$ cat src/rtl/adv7513_reg_dump.sv
// Register-dump sequencer: walks an address range through the ADV7513 reader's
// start/done handshake and queues {addr, data, timeout} records in a show-ahead FIFO.
module adv7513_reg_dump #(
  parameter int unsigned FIFO_DEPTH     = 4,
  parameter int unsigned TIMEOUT_CYCLES = 100000
) (
  input  logic       clk_i,
  input  logic       reset_i,
  input  logic       go_i,
  input  logic [7:0] first_addr_i,
  input  logic [7:0] last_addr_i,
  output logic       busy_o,
  output logic       dump_done_o,
  output logic       error_o,
  output logic       rd_start_o,
  output logic [7:0] rd_addr_o,
  input  logic       rd_done_i,
  input  logic [7:0] rd_data_i,
  output logic       out_valid_o,
  input  logic       out_ready_i,
  output logic [7:0] out_addr_o,
  output logic [7:0] out_data_o,
  output logic       out_timeout_o
);

  localparam int unsigned PtrW      = (FIFO_DEPTH > 1) ? $clog2(FIFO_DEPTH) : 1;
  localparam logic [19:0] TimerLast = 20'(TIMEOUT_CYCLES - 1);
  localparam logic [PtrW:0] FullCnt = (PtrW + 1)'(FIFO_DEPTH);
  localparam logic [PtrW:0] CntOne  = (PtrW + 1)'(1);

  typedef enum logic [2:0] {
    StIdle,
    StIssue,
    StArm,
    StWait,
    StCapture,
    StPush
  } state_e;

  state_e      state_q, state_d;
  logic [7:0]  cur_addr_q, cur_addr_d;
  logic [7:0]  end_addr_q, end_addr_d;
  logic [7:0]  hold_data_q, hold_data_d;
  logic        hold_to_q, hold_to_d;
  logic        error_q, error_d;
  logic [19:0] timer_q, timer_d;

  logic [16:0]     mem_q [FIFO_DEPTH];
  logic [PtrW-1:0] wr_ptr_q, rd_ptr_q;
  logic [PtrW:0]   count_q;
  logic            fifo_full, push, pop, dump_done;
  logic [16:0]     head;

  assign fifo_full = (count_q == FullCnt);
  assign pop       = (count_q != '0) && out_ready_i;

  always_comb begin
    state_d     = state_q;
    cur_addr_d  = cur_addr_q;
    end_addr_d  = end_addr_q;
    hold_data_d = hold_data_q;
    hold_to_d   = hold_to_q;
    error_d     = error_q;
    timer_d     = timer_q;
    push        = 1'b0;
    dump_done   = 1'b0;
    case (state_q)
      StIdle: begin
        if (go_i) begin
          cur_addr_d = first_addr_i;
          end_addr_d = last_addr_i;
          error_d    = 1'b0;
          state_d    = StIssue;
        end
      end
      StIssue: begin
        timer_d = '0;
        state_d = StArm;
      end
      StArm: begin
        timer_d = timer_q + 20'd1;
        if (timer_q == TimerLast) begin
          hold_data_d = 8'h00;
          hold_to_d   = 1'b1;
          error_d     = 1'b1;
          state_d     = StPush;
        end else if (!rd_done_i) begin
          // A done level from the previous read must drop before we trust a new one.
          state_d = StWait;
        end
      end
      StWait: begin
        timer_d = timer_q + 20'd1;
        if (rd_done_i) begin
          state_d = StCapture;
        end else if (timer_q == TimerLast) begin
          hold_data_d = 8'h00;
          hold_to_d   = 1'b1;
          error_d     = 1'b1;
          state_d     = StPush;
        end
      end
      StCapture: begin
        // Reader data is registered, so it is valid one cycle after done.
        hold_data_d = rd_data_i;
        hold_to_d   = 1'b0;
        state_d     = StPush;
      end
      StPush: begin
        if (!fifo_full) begin
          push = 1'b1;
          if (cur_addr_q == end_addr_q) begin
            dump_done = 1'b1;
            state_d   = StIdle;
          end else begin
            cur_addr_d = cur_addr_q + 8'd1;
            state_d    = StIssue;
          end
        end
      end
      default: state_d = StIdle;
    endcase
  end

  always_ff @(posedge clk_i) begin
    if (reset_i) begin
      state_q     <= StIdle;
      cur_addr_q  <= '0;
      end_addr_q  <= '0;
      hold_data_q <= '0;
      hold_to_q   <= 1'b0;
      error_q     <= 1'b0;
      timer_q     <= '0;
    end else begin
      state_q     <= state_d;
      cur_addr_q  <= cur_addr_d;
      end_addr_q  <= end_addr_d;
      hold_data_q <= hold_data_d;
      hold_to_q   <= hold_to_d;
      error_q     <= error_d;
      timer_q     <= timer_d;
    end
  end

  always_ff @(posedge clk_i) begin
    if (reset_i) begin
      wr_ptr_q <= '0;
      rd_ptr_q <= '0;
      count_q  <= '0;
    end else begin
      if (push) wr_ptr_q <= wr_ptr_q + 1'b1;
      if (pop)  rd_ptr_q <= rd_ptr_q + 1'b1;
      case ({push, pop})
        2'b10:   count_q <= count_q + CntOne;
        2'b01:   count_q <= count_q - CntOne;
        default: count_q <= count_q;
      endcase
    end
  end

  always_ff @(posedge clk_i) begin
    if (push) mem_q[wr_ptr_q] <= {cur_addr_q, hold_data_q, hold_to_q};
  end

  assign head = mem_q[rd_ptr_q];

  assign busy_o        = (state_q != StIdle);
  assign dump_done_o   = dump_done;
  assign error_o       = error_q;
  assign rd_start_o    = (state_q == StIssue);
  assign rd_addr_o     = cur_addr_q;
  assign out_valid_o   = (count_q != '0);
  // Outputs read zero when empty so stale storage never shows after reset.
  assign out_addr_o    = out_valid_o ? head[16:9] : 8'h00;
  assign out_data_o    = out_valid_o ? head[8:1]  : 8'h00;
  assign out_timeout_o = out_valid_o ? head[0]    : 1'b0;

endmodule

$ cat config.mk
export PLATFORM = asap7
export DESIGN_NAME = adv7513_reg_dump
export DESIGN_NICKNAME = d
export VERILOG_FILES = /design/src/rtl/adv7513_reg_dump.sv
export SDC_FILE = /design/constraint.sdc
export NUM_CORES = 1
export LEC_CHECK = 0
export ABC_AREA = 0
export BUFFER_PORTS_ARGS = -buffer_cell BUFx3_ASAP7_75t_R
export CAP_MARGIN = 20
export CELL_PAD_IN_SITES_DETAIL_PLACEMENT = 1
export CELL_PAD_IN_SITES_GLOBAL_PLACEMENT = 1
export CORE_UTILIZATION = 43
export CORNER = WC
export CTS_CLUSTER_DIAMETER = 8
export DETAILED_ROUTE_END_ITERATION = 12
export GPL_ROUTABILITY_DRIVEN = 0
export HOLD_SLACK_MARGIN = 8.0
export PLACE_DENSITY = 0.78
export SLEW_MARGIN = 20
export SYNTH_ARGS = -nofsm -noshare
export SYNTH_HDL_FRONTEND = slang
export SYNTH_SLANG_ARGS = --single-unit
$ cat constraint.sdc
# times in ps, capacitances in fF
create_clock -name clk_i -period 424 [get_ports clk_i]
set_clock_uncertainty 5 [all_clocks]
set_input_delay 63.6 -clock clk_i [delete_from_list [all_inputs] [get_ports clk_i]]
set_output_delay 63.6 -clock clk_i [all_outputs]
set_load 2 [all_outputs]
==> After elaboration in Yosys (flattened, before gate mapping) <==
Memories as Yosys holds them, arrays and structs flattened. A register that Yosys moved wholly into a read port is not among the register bits.
Index checks and enable logic that the tools add are counted.
{ "word_totals": {"regBits": 56, "ramBits": 68, "inputBits": 29, "out_inout_bits": 30, "word_cells": 84, "n_memories": 1} }
{ "classes": {"n_addsub": 6, "eq_ne": 16, "mux": 36, "n_reduce_logical": 15} }
{ "memory_table": {"columns": ["memory", "depth", "word_bits", "rd", "rd_clocked_by_memory_dff", "wr", "line_no", "text"], "rows": [
  ["mem_q", 4, 17, 1, 1, 1, "48", "logic [16:0] mem_q [FIFO_DEPTH];"]
]} }
{ "op_table": {"columns": ["op", "count"], "rows": [
  ["two-way mux 8 bit", 7],
  ["case mux 20 bit (2 select lines)", 1],
  ["case mux 8 bit (3 select lines)", 1],
  ["adder 20 x 1 -> 20 bit, second input constant", 1],
  ["equality test 20 x 17 -> 1 bit, second input constant", 1],
  ["two-way mux 3 bit", 6],
  ["case mux 3 bit (6 select lines)", 1],
  ["case mux 8 bit (2 select lines)", 1],
  ["two-way mux 1 bit", 14],
  ["nonzero test 3 bit", 4],
  ["equality test 3 bit, second input constant", 3],
  ["adder 8 x 1 -> 8 bit, second input constant", 1],
  ["equality test 8 bit", 1],
  ["inequality test 2 bit, second input constant", 4],
  ["AND reduction 4 bit", 2],
  ["equality test 3 x 2 -> 1 bit, second input constant", 2],
  ["inequality test 3 bit, second input constant", 2],
  ["case mux 1 bit (3 select lines)", 2],
  ["case mux 3 bit (2 select lines)", 1],
  ["nonzero test 2 bit", 3],
  ["adder 2 x 1 -> 2 bit, second input constant", 2],
  ["two-way mux 2 bit", 2],
  ["AND reduction 2 bit", 2],
  ["adder 3 x 1 -> 3 bit, second input constant", 1],
  ["8 further kinds", 8]
]} }

==> Longest topological paths before layout <==
Gate-level depths: netlist of the first run.
{ "depth": {"depth_word": 5, "mapped_depth": 8, "ltp_nobuf": 5} }

==> Worst setup path before layout of the first run <==
OpenSTA, ideal clock, no wires.
{ "synth_path": {"path_type": "reg-to-reg", "start": "register timer_q[0]", "end": "register timer_q[19]", "setup_time_ps": 8.2, "t_arrival_ps": 456.3, "required_time_ps": 410.8, "path_slack_ps": -45.6, "path_stages_with_launch": 9, "n_path_buf": 3, "period_less_slack_ps": 469.6, "cell_sequence": "DFFHQNx1 > BUFx3 > OR5x1 > OR4x1 > BUFx3 > OR4x1 > AO21x1 > AO32x1 > BUFx3"} }
{ "synth_via": {"elab_chain_cells": 2} }
{ "synth_lines": {"columns": ["element", "line_no", "text"], "rows": [
  ["start, declared", "46", "logic [19:0] timer_q, timer_d;"],
  ["start signal, assigned", "141", "timer_q <= timer_d;"],
  ["adder 20 x 1 -> 20 bit", "81, 93", null],
  ["case mux 20 bit (2 select lines)", "67", "case (state_q)"]
]} }
No other way between the ends.
A chain may end at the register's enable or synchronous reset.

==> qor.tcl, run 1 <==
set qor(slowest_delay_ps) 123
set qor(synth_compound_area_share_pct) 25.52
set qor(power.share.switching_pct) 29.42
set qor(design_area_um2) 123.5
set qor(multiInputGateArea_um2) 52.84
set qor(h-tree-depth) 4
set qor(cts_root_buffer) {BUFx4_ASAP7_75t_R}
set qor(clkPwrFrac_pct) 35.6
set qor(floorplan.die.width_um) 16.85
set qor(io_pins) 59
set qor(post_synth_and_or_nand_nor_area_fraction_pct) 25.07
set qor(final_hold_viol_count) 0
set qor(worst_skew_pair.late_latency_ps) 124
set qor(synth-warning-count) 1
set qor(overflow) 0
set qor(cts_tree) {built}
set qor(vias) 7570
set qor(report.final.setup_viol) 85
set qor(outcome) {finished with violations}
set qor(comb_power_share_pct) 26.6
set qor(main_combinational_cell_family_by_area_after_synthesis) {compound AO/OA/AOI/OAI gates}
set qor(die_area_um2) 283.8
set qor(synth_top_area_cell) {DFFHQNx1_ASAP7_75t_R}
set qor(netlist_area_um2) 94.79
set qor(final_nets) 961
set qor(max_clock_freq_mhz) 1933
set qor(register_area_um2) 36.77
set qor(grt_first_pass_wirelength_um) 3536
set qor(dieHeight_um) 16.85
set qor(yosys_register_bits) 126
set qor(numCtsBuffers) 17
set qor(grt_setup_unrepaired) {yes}
set qor(final_wirelength_um) 2538
set qor(wl_per_cell_um) 2.410
set qor(core_region_area_um2) 215.7
set qor(layout.core_utilization_pct) 57.25
set qor(grt_max_degree) 41
set qor(drt_iter0_markers) 140
set qor(cts.sinks) 126
set qor(wl_m2_um) 946
set qor(place_hpwl_um) 1494
set qor(initial_core_util_pct) 43.94
set qor(antenna_violating_nets_post_route) 0
set qor(route.m3.wl_um) 1335
set qor(worstMarginPinSlew_ps) 119.8
set qor(intPower_w) 0.0006355
set qor(std_cell_rows) 54
set qor(via_count_of_the_first_global_routing_pass) 7176
set qor(m4_length_um) 187
set qor(power.switching_w) 0.0002657
set qor(grt_use_total_pct) 9.692
set qor(critical_path_arrival_ps) 449
set qor(post_synth_num_cell_types) 30
set qor(period_minus_slack_ps) 517.3
set qor(seq_power_share_pct) 37.9
set qor(syn-instance-count) 757
set qor(crit_fanout) 40
set qor(area_growth_syn_to_layout_pct) 30.30
set qor(clkSlewWorstSetupHoldPaths_ps) 24
set qor(hold_path_startpoint) {first_addr_i[0]}
set qor(critical_path.reg2reg.startpoint) {rd_addr_o[1]}
set qor(synth_xor_xnor_area_share_pct) 1.861
set qor(peakVddDrop_mv) 2.841
set qor(timing.max_cap.violations) 0
set qor(timing_max_transition_violations_final) 0
set qor(port_buffers) 58
set qor(synth_fa_ha_area_share_pct) 0
set qor(antenna-diode-count) 0
set qor(worstSetupStartpointType) {flip-flop}
set qor(timing_worst_setup_path_type) {reg -> out}
set qor(via_per_inst) 7.189
set qor(worst_setup_slack_after_layout_ps) -93.26
set qor(critical_path.cell_chain) {BUFx12f, OA211x2, OA21x2, BUFx3}
set qor(failing_checks) {setup timing}
set qor(clk_path_buf_depth) 2
set qor(first_pass_iters) 4
set qor(synth_flop_cell) {DFFHQNx1_ASAP7_75t_R}
set qor(cell_area_placed_um2) 103.1
set qor(post-synth-top-count-cell) {DFFHQNx1_ASAP7_75t_R}
set qor(timing.max_slew.rel_slack_pct) 62.58
set qor(timing.final.crit_share_pct) 122.0
set qor(holdCritPathClass) {in -> reg}
set qor(n_fill_cell) 1520
set qor(seq_area_frac_synth_pct) 38.76
set qor(static-leakage-power_nw) 1892
set qor(slowest_cell_on_the_critical_path) {DFFHQNx3_ASAP7_75t_R}
set qor(syn_area_per_cell_um2) 0.1252
set qor(final_layout_size_suffix_gt1_share_pct) 51.96
set qor(crit_required_ps) 355
set qor(async_flop_share_pct) 0
set qor(synth.cells.most_frequent) {DFFHQNx1_ASAP7_75t_R (126), NAND2x1_ASAP7_75t_R (101), INVx1_ASAP7_75t_R (71)}
set qor(synthDominantCellAreaShare_pct) 38.76
set qor(power_density_mw_per_mm2) 7312
set qor(synth.area.top_cells) {DFFHQNx1_ASAP7_75t_R (39%), NAND2x1_ASAP7_75t_R (9.3%), AOI21x1_ASAP7_75t_R (7.9%)}
set qor(mappedNetlistNets) 786
set qor(cp-end-kind) {output port}
set qor(drcViolationCount) 0
[power groups by stage]
| stage | combinational, W | sequential (W) | clock, W |
|---|---|---|---|
| after floorplan | 0.000148 | 0.000348 | 0 |
| after global placement | 0.000173 | 0.000352 | 0 |
| after detailed placement | 0.000177 | 0.000353 | 0 |
| after CTS | 0.000210 | 0.000341 | 0.000322 |
| after global routing | 0.000248 | 0.000343 | 0.000333 |
| final | 0.000240 | 0.000342 | 0.000321 |
[metrics by stage]
| stage | std cells | worst slack (ps) | power [W] | setup TNS, ps | hold slack (ps) |
|---|---|---|---|---|---|
| final | 1053 | -93.26 | 0.0009031 | -2604 | 17.36 |
| after floorplan | 757 | -40.59 | 0.0004959 | -97.47 | 73.56 |
| after global routing | 1053 | -97.21 | 0.0009243 | -3192 | 11.76 |
| after global placement | 914 | 18.44 | 0.0005256 | 0 | 75.65 |
| after CTS | 1015 | -80.68 | 0.0008733 | -1476 | 14.29 |
| after detailed placement | 914 | 7.220 | 0.0005303 | 0 | 76.94 |
[routing by layer]
metal	share of wire (%)	vias to the layer above	global-route usage (%)
M1	-	2908	-
M2	37	4190	21.71
M3	53	387	20.77
M4	7.4	83	2.078
M5	2.6	2	2.209
M6	0	0	0
M7	0	-	0
[what timing repair did]
action / in CTS / in global routing
setup endpoints to repair: 27 / 103
pin swaps: 9 / 31
hold buffers: 42 / 0
resized for setup: 56 / 98
gates cloned: 1 / 9
setup buffers: 26 / 38
hold endpoints to repair: 28 / 0
[layout by cell type, fill, tap and decap left out, types with 9 or more instances in the layout]
cell	instances
AND2x2_ASAP7_75t_R	38
OA211x2_ASAP7_75t_R	54
BUFx3_ASAP7_75t_R	79
BUFx2_ASAP7_75t_R	112
NAND2x1_ASAP7_75t_R	78
AND3x1_ASAP7_75t_R	13
NAND2x2_ASAP7_75t_R	23
BUFx10_ASAP7_75t_R	19
INVx1_ASAP7_75t_R	60
OR3x1_ASAP7_75t_R	34
OA21x2_ASAP7_75t_R	54
DFFHQNx1_ASAP7_75t_R	125
AND2x4_ASAP7_75t_R	22
BUFx6f_ASAP7_75t_R	26
XNOR2x2_ASAP7_75t_R	9
OAI21x1_ASAP7_75t_R	9
OR4x1_ASAP7_75t_R	13
AO21x1_ASAP7_75t_R	17
NOR2x1_ASAP7_75t_R	13
OR5x1_ASAP7_75t_R	9
AOI21x1_ASAP7_75t_R	64
[cell families (layout without fill, tap and decap cells)]
family                 after synthesis  count (layout)
AND/OR/NAND/NOR                    264             264
AO/OA/AOI/OAI                      214             214
buffers and inverters              142             330
flip-flops                         126             126
XOR/XNOR                            11              11
[flip-flops by register name, indices dropped and copies added (netlist names), 3 cells and up, named ones only]
register     flops
count_q          3
mem_q           68
hold_data_q      8
state_q          3
timer_q         20
end_addr_q       8
rd_addr_o        8
[cell type report]
| type | count | area share [%] |
|---|---|---|
| inverter | 71 | 2.762 |
| multi-input combinational | 489 | 42.78 |
| tap | 108 | 2.550 |
| clock inverter | 13 | 1.676 |
| clock buffer | 19 | 3.435 |
| timing repair buffer | 227 | 17.02 |
| sequential | 126 | 29.77 |
[critical path, delay by kind of cell, from the launching register on]
kind | cells | cell delay (ps)
compound gates | 2 | 104
flops | 1 | 123
buf+inv | 2 | 77
[path summary, 6_finish.rpt]
path	cells past startpoint	to	slack, ps
setup reg to reg	6	rd_addr_o[7]	-41
hold / removal	4	rd_addr_o[0]	17
hold reg to reg	1	mem_q[0][0]	76
setup / recovery	4	out_addr_o[5]	-93
Power figures use the tool's default switching activity.
==> run 2, diff against run 1 <==
- RECOVER_POWER: default -> 100
- SLEW_MARGIN: 20 -> 15
==> qor.tcl, run 2 (synthesis results as in run 1) <==
set qor(ff2ff_path_depth) 6
set qor(timing.critical_path.buf_inv) 2
set qor(slowest_delay_ps) 123
set qor(layout.core_utilization_pct) 56.97
set qor(floorplan.die.width_um) 16.85
set qor(report.final.setup_viol) 99
set qor(initial_core_util_pct) 43.94
set qor(h-tree-depth) 4
set qor(via_per_inst) 7.233
set qor(first_pass_iters) 4
set qor(post_layout_nonfiller_instances) 1053
set qor(reg_top3) {mem_q x68, timer_q x20}
set qor(grt_setup_unrepaired) {yes}
set qor(holdPathStages) 4
set qor(timing.max_slew.rel_slack_pct) 62.67
set qor(layout_commonest_cell) {DFFHQNx1_ASAP7_75t_R}
set qor(die_area_um2) 283.8
set qor(cts_tree) {built}
set qor(antenna_violating_nets_post_route) 0
set qor(period_minus_slack_ps) 513.4
set qor(crit_fanout) 40
set qor(holdCritPathClass) {in -> reg}
set qor(final_hold_viol_count) 0
set qor(peakVddDrop_mv) 2.839
set qor(grt_max_degree) 41
set qor(worstMarginPinSlew_ps) 119.5
set qor(std_cell_rows) 54
set qor(crit_cells) 4
set qor(cell_area_placed_um2) 103.1
set qor(cts.sinks) 126
set qor(final_wirelength_um) 2534
set qor(failing_checks) {setup timing}
set qor(final_layout_size_suffix_gt1_share_pct) 51.64
set qor(vias) 7616
set qor(timing_max_transition_violations_final) 0
set qor(grt_use_total_pct) 9.692
set qor(dieHeight_um) 16.85
set qor(clkSlewWorstSetupHoldPaths_ps) 24
set qor(slowest_cell_on_the_critical_path) {DFFHQNx3_ASAP7_75t_R}
set qor(largest_register_ff_count) 68
set qor(static-leakage-power_nw) 1871
set qor(final_nets) 961
set qor(grt_first_pass_wirelength_um) 3536
set qor(timing.final.crit_share_pct) 121.1
set qor(critical_path.cell_chain) {BUFx12f, OA211x2, OA21x2, BUFx3}
set qor(cts_root_buffer) {BUFx4_ASAP7_75t_R}
set qor(timing_worst_setup_path_type) {reg -> out}
set qor(worst_skew_pair.late_latency_ps) 125
set qor(clk_path_buf_depth) 2
set qor(top_register) {mem_q}
set qor(worstSetupStartpointType) {flip-flop}
set qor(crit_required_ps) 355
set qor(io_pins) 59
set qor(drcViolationCount) 0
set qor(drt_iter0_markers) 150
set qor(mostFrequentLayoutCells) {DFFHQNx1_ASAP7_75t_R (125), BUFx2_ASAP7_75t_R (120), NAND2x1_ASAP7_75t_R (78)}
set qor(core_region_area_um2) 215.7
set qor(cp-end-kind) {output port}
set qor(port_buffers) 58
set qor(antenna-diode-count) 0
set qor(overflow) 0
set qor(worst_setup_slack_after_layout_ps) -89.43
set qor(power_density_mw_per_mm2) 7311
set qor(design_area_um2) 122.9
set qor(path_delay_family) {flip-flops}
set qor(place_hpwl_um) 1494
set qor(via_count_of_the_first_global_routing_pass) 7176
set qor(timing.max_cap.violations) 0
set qor(critical_path_arrival_ps) 445
set qor(outcome) {finished with violations}
set qor(wl_per_cell_um) 2.406
set qor(place.detailed.instances) 914
set qor(area_growth_syn_to_layout_pct) 29.66
set qor(max_clock_freq_mhz) 1948
set qor(numCtsBuffers) 17
-- run 2: area by class of cell --
| type | instances | area, um^2 |
|---|---|---|
| clock buffers | 19 | 4.243 |
| clock inverters | 13 | 2.070 |
| fillers | 1522 | 92.83 |
| inverters | 71 | 3.397 |
| multi-input cells | 489 | 52.59 |
| flip-flops and latches | 126 | 36.77 |
| well taps | 108 | 3.149 |
| repair buffers | 227 | 20.67 |
-- run 2: power by group --
part	leakage, nW	switching [W]	internal [W]
Combinational	1380	0.000107	0.000127
Sequential	378	0.0000211	0.000320
Clock	114	0.000137	0.000184
-- run 2: metrics by stage --
| stage | setup TNS, ps | power, W | setup WS [ps] | hold slack (ps) |
|---|---|---|---|---|
| after global placement | 0 | 0.0005256 | 18.44 | 75.65 |
| after global routing | -3559 | 0.0009195 | -97.21 | 11.76 |
| after floorplan | -97.47 | 0.0004959 | -40.59 | 73.56 |
| after CTS | -1476 | 0.0008733 | -80.68 | 14.29 |
| after detailed placement | 0 | 0.0005303 | 7.220 | 76.94 |
| final | -2558 | 0.0008985 | -89.43 | 16.92 |
-- run 2: worst min-delay path, cell delays in order --
cell                 delay [ps]
BUFx3_ASAP7_75t_R            21
AOI21x1_ASAP7_75t_R          15
AOI21x1_ASAP7_75t_R          14
OA221x2_ASAP7_75t_R          28
-- run 2: worst paths after layout --
| check | from | endpoint | slack [ps] |
|---|---|---|---|
| min | first_addr_i[0] | rd_addr_o[0] | 17 |
| max | flip-flop | out_addr_o[5] | -89 |
| min reg2reg | mem_q[0][0] | mem_q[0][0] | 76 |
| max reg2reg | rd_addr_o[1] | rd_addr_o[7] | -43 |
-- run 2: layer usage --
metal	up-vias	routed length, um	track usage [%]
M7	-	0	0
M4	91	192	2.078
M5	2	67	2.209
M1	2909	-	-
M3	420	1342	20.77
M2	4194	931	21.71
M6	0	0	0
-- run 2: timing repair --
item | CTS | global route
pin swaps | 9 | 31
setup endpoints to repair | 27 | 103
gates resized for setup | 56 | 98
hold buffers | 42 | 0
setup buffers | 26 | 38
gates cloned | 1 | 9
endpoints found under the hold margin | 28 | 0
==> run 3, diff against run 2 <==
- ABC_AREA: 0 -> 1
==> qor.tcl, run 3 <==
set qor(area_growth_syn_to_layout_pct) 21.71
set qor(largest_register_ff_count) 68
set qor(worst_skew_pair.late_latency_ps) 125
set qor(synthDominantCellAreaShare_pct) 38.60
set qor(seq_area_frac_synth_pct) 38.60
set qor(post_synth_num_cell_types) 36
set qor(final_hold_viol_count) 0
set qor(static-leakage-power_nw) 1593
set qor(outcome) {finished with violations}
set qor(vias) 7068
set qor(clkSlewWorstSetupHoldPaths_ps) 23
set qor(layout.core_utilization_pct) 53.50
set qor(dieHeight_um) 16.88
set qor(main_combinational_cell_family_by_area_after_synthesis) {compound AO/OA/AOI/OAI gates}
set qor(grt_first_pass_wirelength_um) 3461
set qor(drcViolationCount) 0
set qor(synth.cells.most_frequent) {AO21x1_ASAP7_75t_R (147), DFFHQNx1_ASAP7_75t_R (126), NOR2x1_ASAP7_75t_R (111)}
set qor(post_layout_nonfiller_instances) 1023
set qor(via_count_of_the_first_global_routing_pass) 7085
set qor(initial_core_util_pct) 43.96
set qor(floorplan.die.width_um) 16.88
set qor(cts.sinks) 126
set qor(power_density_mw_per_mm2) 9854
set qor(period_minus_slack_ps) 482.9
set qor(crit_fanout) 8
set qor(holdCritPathClass) {in -> reg}
set qor(layout_commonest_cell) {AO21x1_ASAP7_75t_R}
set qor(crit_required_ps) 355
set qor(netlist_area_um2) 95.18
set qor(top_register) {mem_q}
set qor(drt_iter0_markers) 144
set qor(die_area_um2) 284.8
set qor(timing.max_cap.violations) 0
set qor(place.detailed.instances) 921
set qor(worstMarginPinSlew_ps) 149.3
set qor(total_power_w) 0.001141
set qor(reg_top3) {mem_q x68, timer_q x20}
set qor(timing.max_slew.rel_slack_pct) 53.35
set qor(peakVddDrop_mv) 3.696
set qor(antenna_violating_nets_post_route) 0
set qor(core_region_area_um2) 216.5
set qor(yosys_register_bits) 126
set qor(failing_checks) {setup timing}
set qor(mostFrequentLayoutCells) {AO21x1_ASAP7_75t_R (147), DFFHQNx1_ASAP7_75t_R (126), NOR2x1_ASAP7_75t_R (109)}
set qor(clk_path_buf_depth) 2
set qor(post_synth_and_or_nand_nor_area_fraction_pct) 23.18
set qor(synth_top_area_cell) {DFFHQNx1_ASAP7_75t_R}
set qor(synth-warning-count) 1
set qor(first_pass_iters) 3
set qor(synth_flop_cell) {DFFHQNx1_ASAP7_75t_R}
set qor(final_wirelength_um) 2178
set qor(synth_fa_ha_area_share_pct) 0
set qor(wl_per_cell_um) 2.129
set qor(critical_path_arrival_ps) 414
set qor(synth_compound_area_share_pct) 28.51
set qor(grt_max_degree) 35
set qor(place_hpwl_um) 1446
set qor(antenna-diode-count) 0
set qor(cts_root_buffer) {BUFx4_ASAP7_75t_R}
set qor(final_nets) 931
set qor(cp-end-kind) {output port}
set qor(syn-instance-count) 767
set qor(grt_setup_unrepaired) {yes}
set qor(worst_setup_slack_after_layout_ps) -58.91
set qor(syn_area_per_cell_um2) 0.1241
set qor(mappedNetlistNets) 796
set qor(timing.final.crit_share_pct) 113.9
set qor(overflow) 0
set qor(grt_use_total_pct) 9.458
set qor(pre_cts_ws_ps) 0.3372
set qor(max_clock_freq_mhz) 2071
set qor(report.final.setup_viol) 46
set qor(synth_xor_xnor_area_share_pct) 1.685
set qor(via_per_inst) 6.909
set qor(synth.area.top_cells) {DFFHQNx1_ASAP7_75t_R (39%), AO21x1_ASAP7_75t_R (14%), NOR2x1_ASAP7_75t_R (10%)}
set qor(final_layout_size_suffix_gt1_share_pct) 31.91
set qor(std_cell_rows) 54
set qor(async_flop_share_pct) 0
set qor(timing_worst_setup_path_type) {reg -> out}
set qor(cts_tree) {built}
set qor(h-tree-depth) 4
set qor(numCtsBuffers) 17
set qor(post-synth-top-count-cell) {AO21x1_ASAP7_75t_R}
set qor(timing_max_transition_violations_final) 0
set qor(worstSetupStartpointType) {flip-flop}
set qor(port_buffers) 58
set qor(io_pins) 59
[run 3: cell types whose count changed after synthesis, moves of 10 or more]
cell / change
AND2x2_ASAP7_75t_R: -46
AND3x1_ASAP7_75t_R: +12
AO21x1_ASAP7_75t_R: +130
AO21x2_ASAP7_75t_R: +10
AOI21x1_ASAP7_75t_R: -14
BUFx2_ASAP7_75t_R: -29
INVx1_ASAP7_75t_R: -14
NAND2x1_ASAP7_75t_R: -41
NOR2x1_ASAP7_75t_R: +98
OA211x2_ASAP7_75t_R: -39
OA21x2_ASAP7_75t_R: -43
OAI21x1_ASAP7_75t_R: +20
OR3x1_ASAP7_75t_R: -27
OR4x1_ASAP7_75t_R: -10
[run 3: final timing paths]
path	from	to	slack (ps)	cells after the start
worst max-delay path	count_q[0]	out_data_o[3]	-59	6
worst min register to register	error_o	error_o	76	1
worst max register to register	state_q[0]	timer_q[6]	-9	6
worst min-delay path	out_ready_i	count_q[1]	13	4
[run 3: through the flow]
step	area, um^2	setup TNS (ps)	hold slack [ps]
after floorplan	95.92	-1056	70.44
after global placement	102.6	0	73.57
after detailed placement	102.6	0	75.82
after CTS	114.8	-1074	9.843
after global routing	115.8	-2143	10.37
final	115.8	-1151	13.04
[run 3: routing by layer]
metal	GRT usage, %	up-vias	wire length, um
M1	-	2811	-
M2	20.04	3950	838
M3	21.05	249	1163
M4	2.015	58	124
M5	2.501	0	52
M6	0	0	0
M7	0	-	0
[run 3: what timing repair did]
action                                  4_1_cts  5_1_grt
hold buffers                                 45        0
pin swaps                                     4        5
cloned                                        6        1
hold endpoints to repair                     35        0
resized for setup                            47       33
endpoints found under the setup margin       41       63
setup buffers                                15        8
[run 3: cell families (layout without fill, tap and decap cells)]
group | Yosys count | in the layout
compound gates | 270 | 270
simple gates | 241 | 241
flops | 126 | 126
buf+inv | 120 | 268
xor+xnor | 10 | 10
[run 3: layout make-up]
class	count	area, um^2
flip-flops and latches	126	36.74
multi-input cells	521	51.51
well taps	108	3.149
clock buffers	23	4.709
inverters	66	3.208
clock inverters	9	1.035
fillers	1495	100.7
repair buffers	170	15.48
[run 3: worst max-delay path, stage by stage, from the launching register on]
cell and delay (ps):
DFFHQNx1_ASAP7_75t_R 87, NAND2x1_ASAP7_75t_R 39, BUFx3_ASAP7_75t_R 38, NOR2x2_ASAP7_75t_R 27, BUFx6f_ASAP7_75t_R 44, AOI21x1_ASAP7_75t_R 21, BUFx3_ASAP7_75t_R 31
[run 3: report_power, final]
group / internal (W) / switching, W / leakage [nW]
clock: 0.000191 / 0.000122 / 111
combinational: 0.000213 / 0.000235 / 1100
sequential: 0.000350 / 0.0000298 / 378
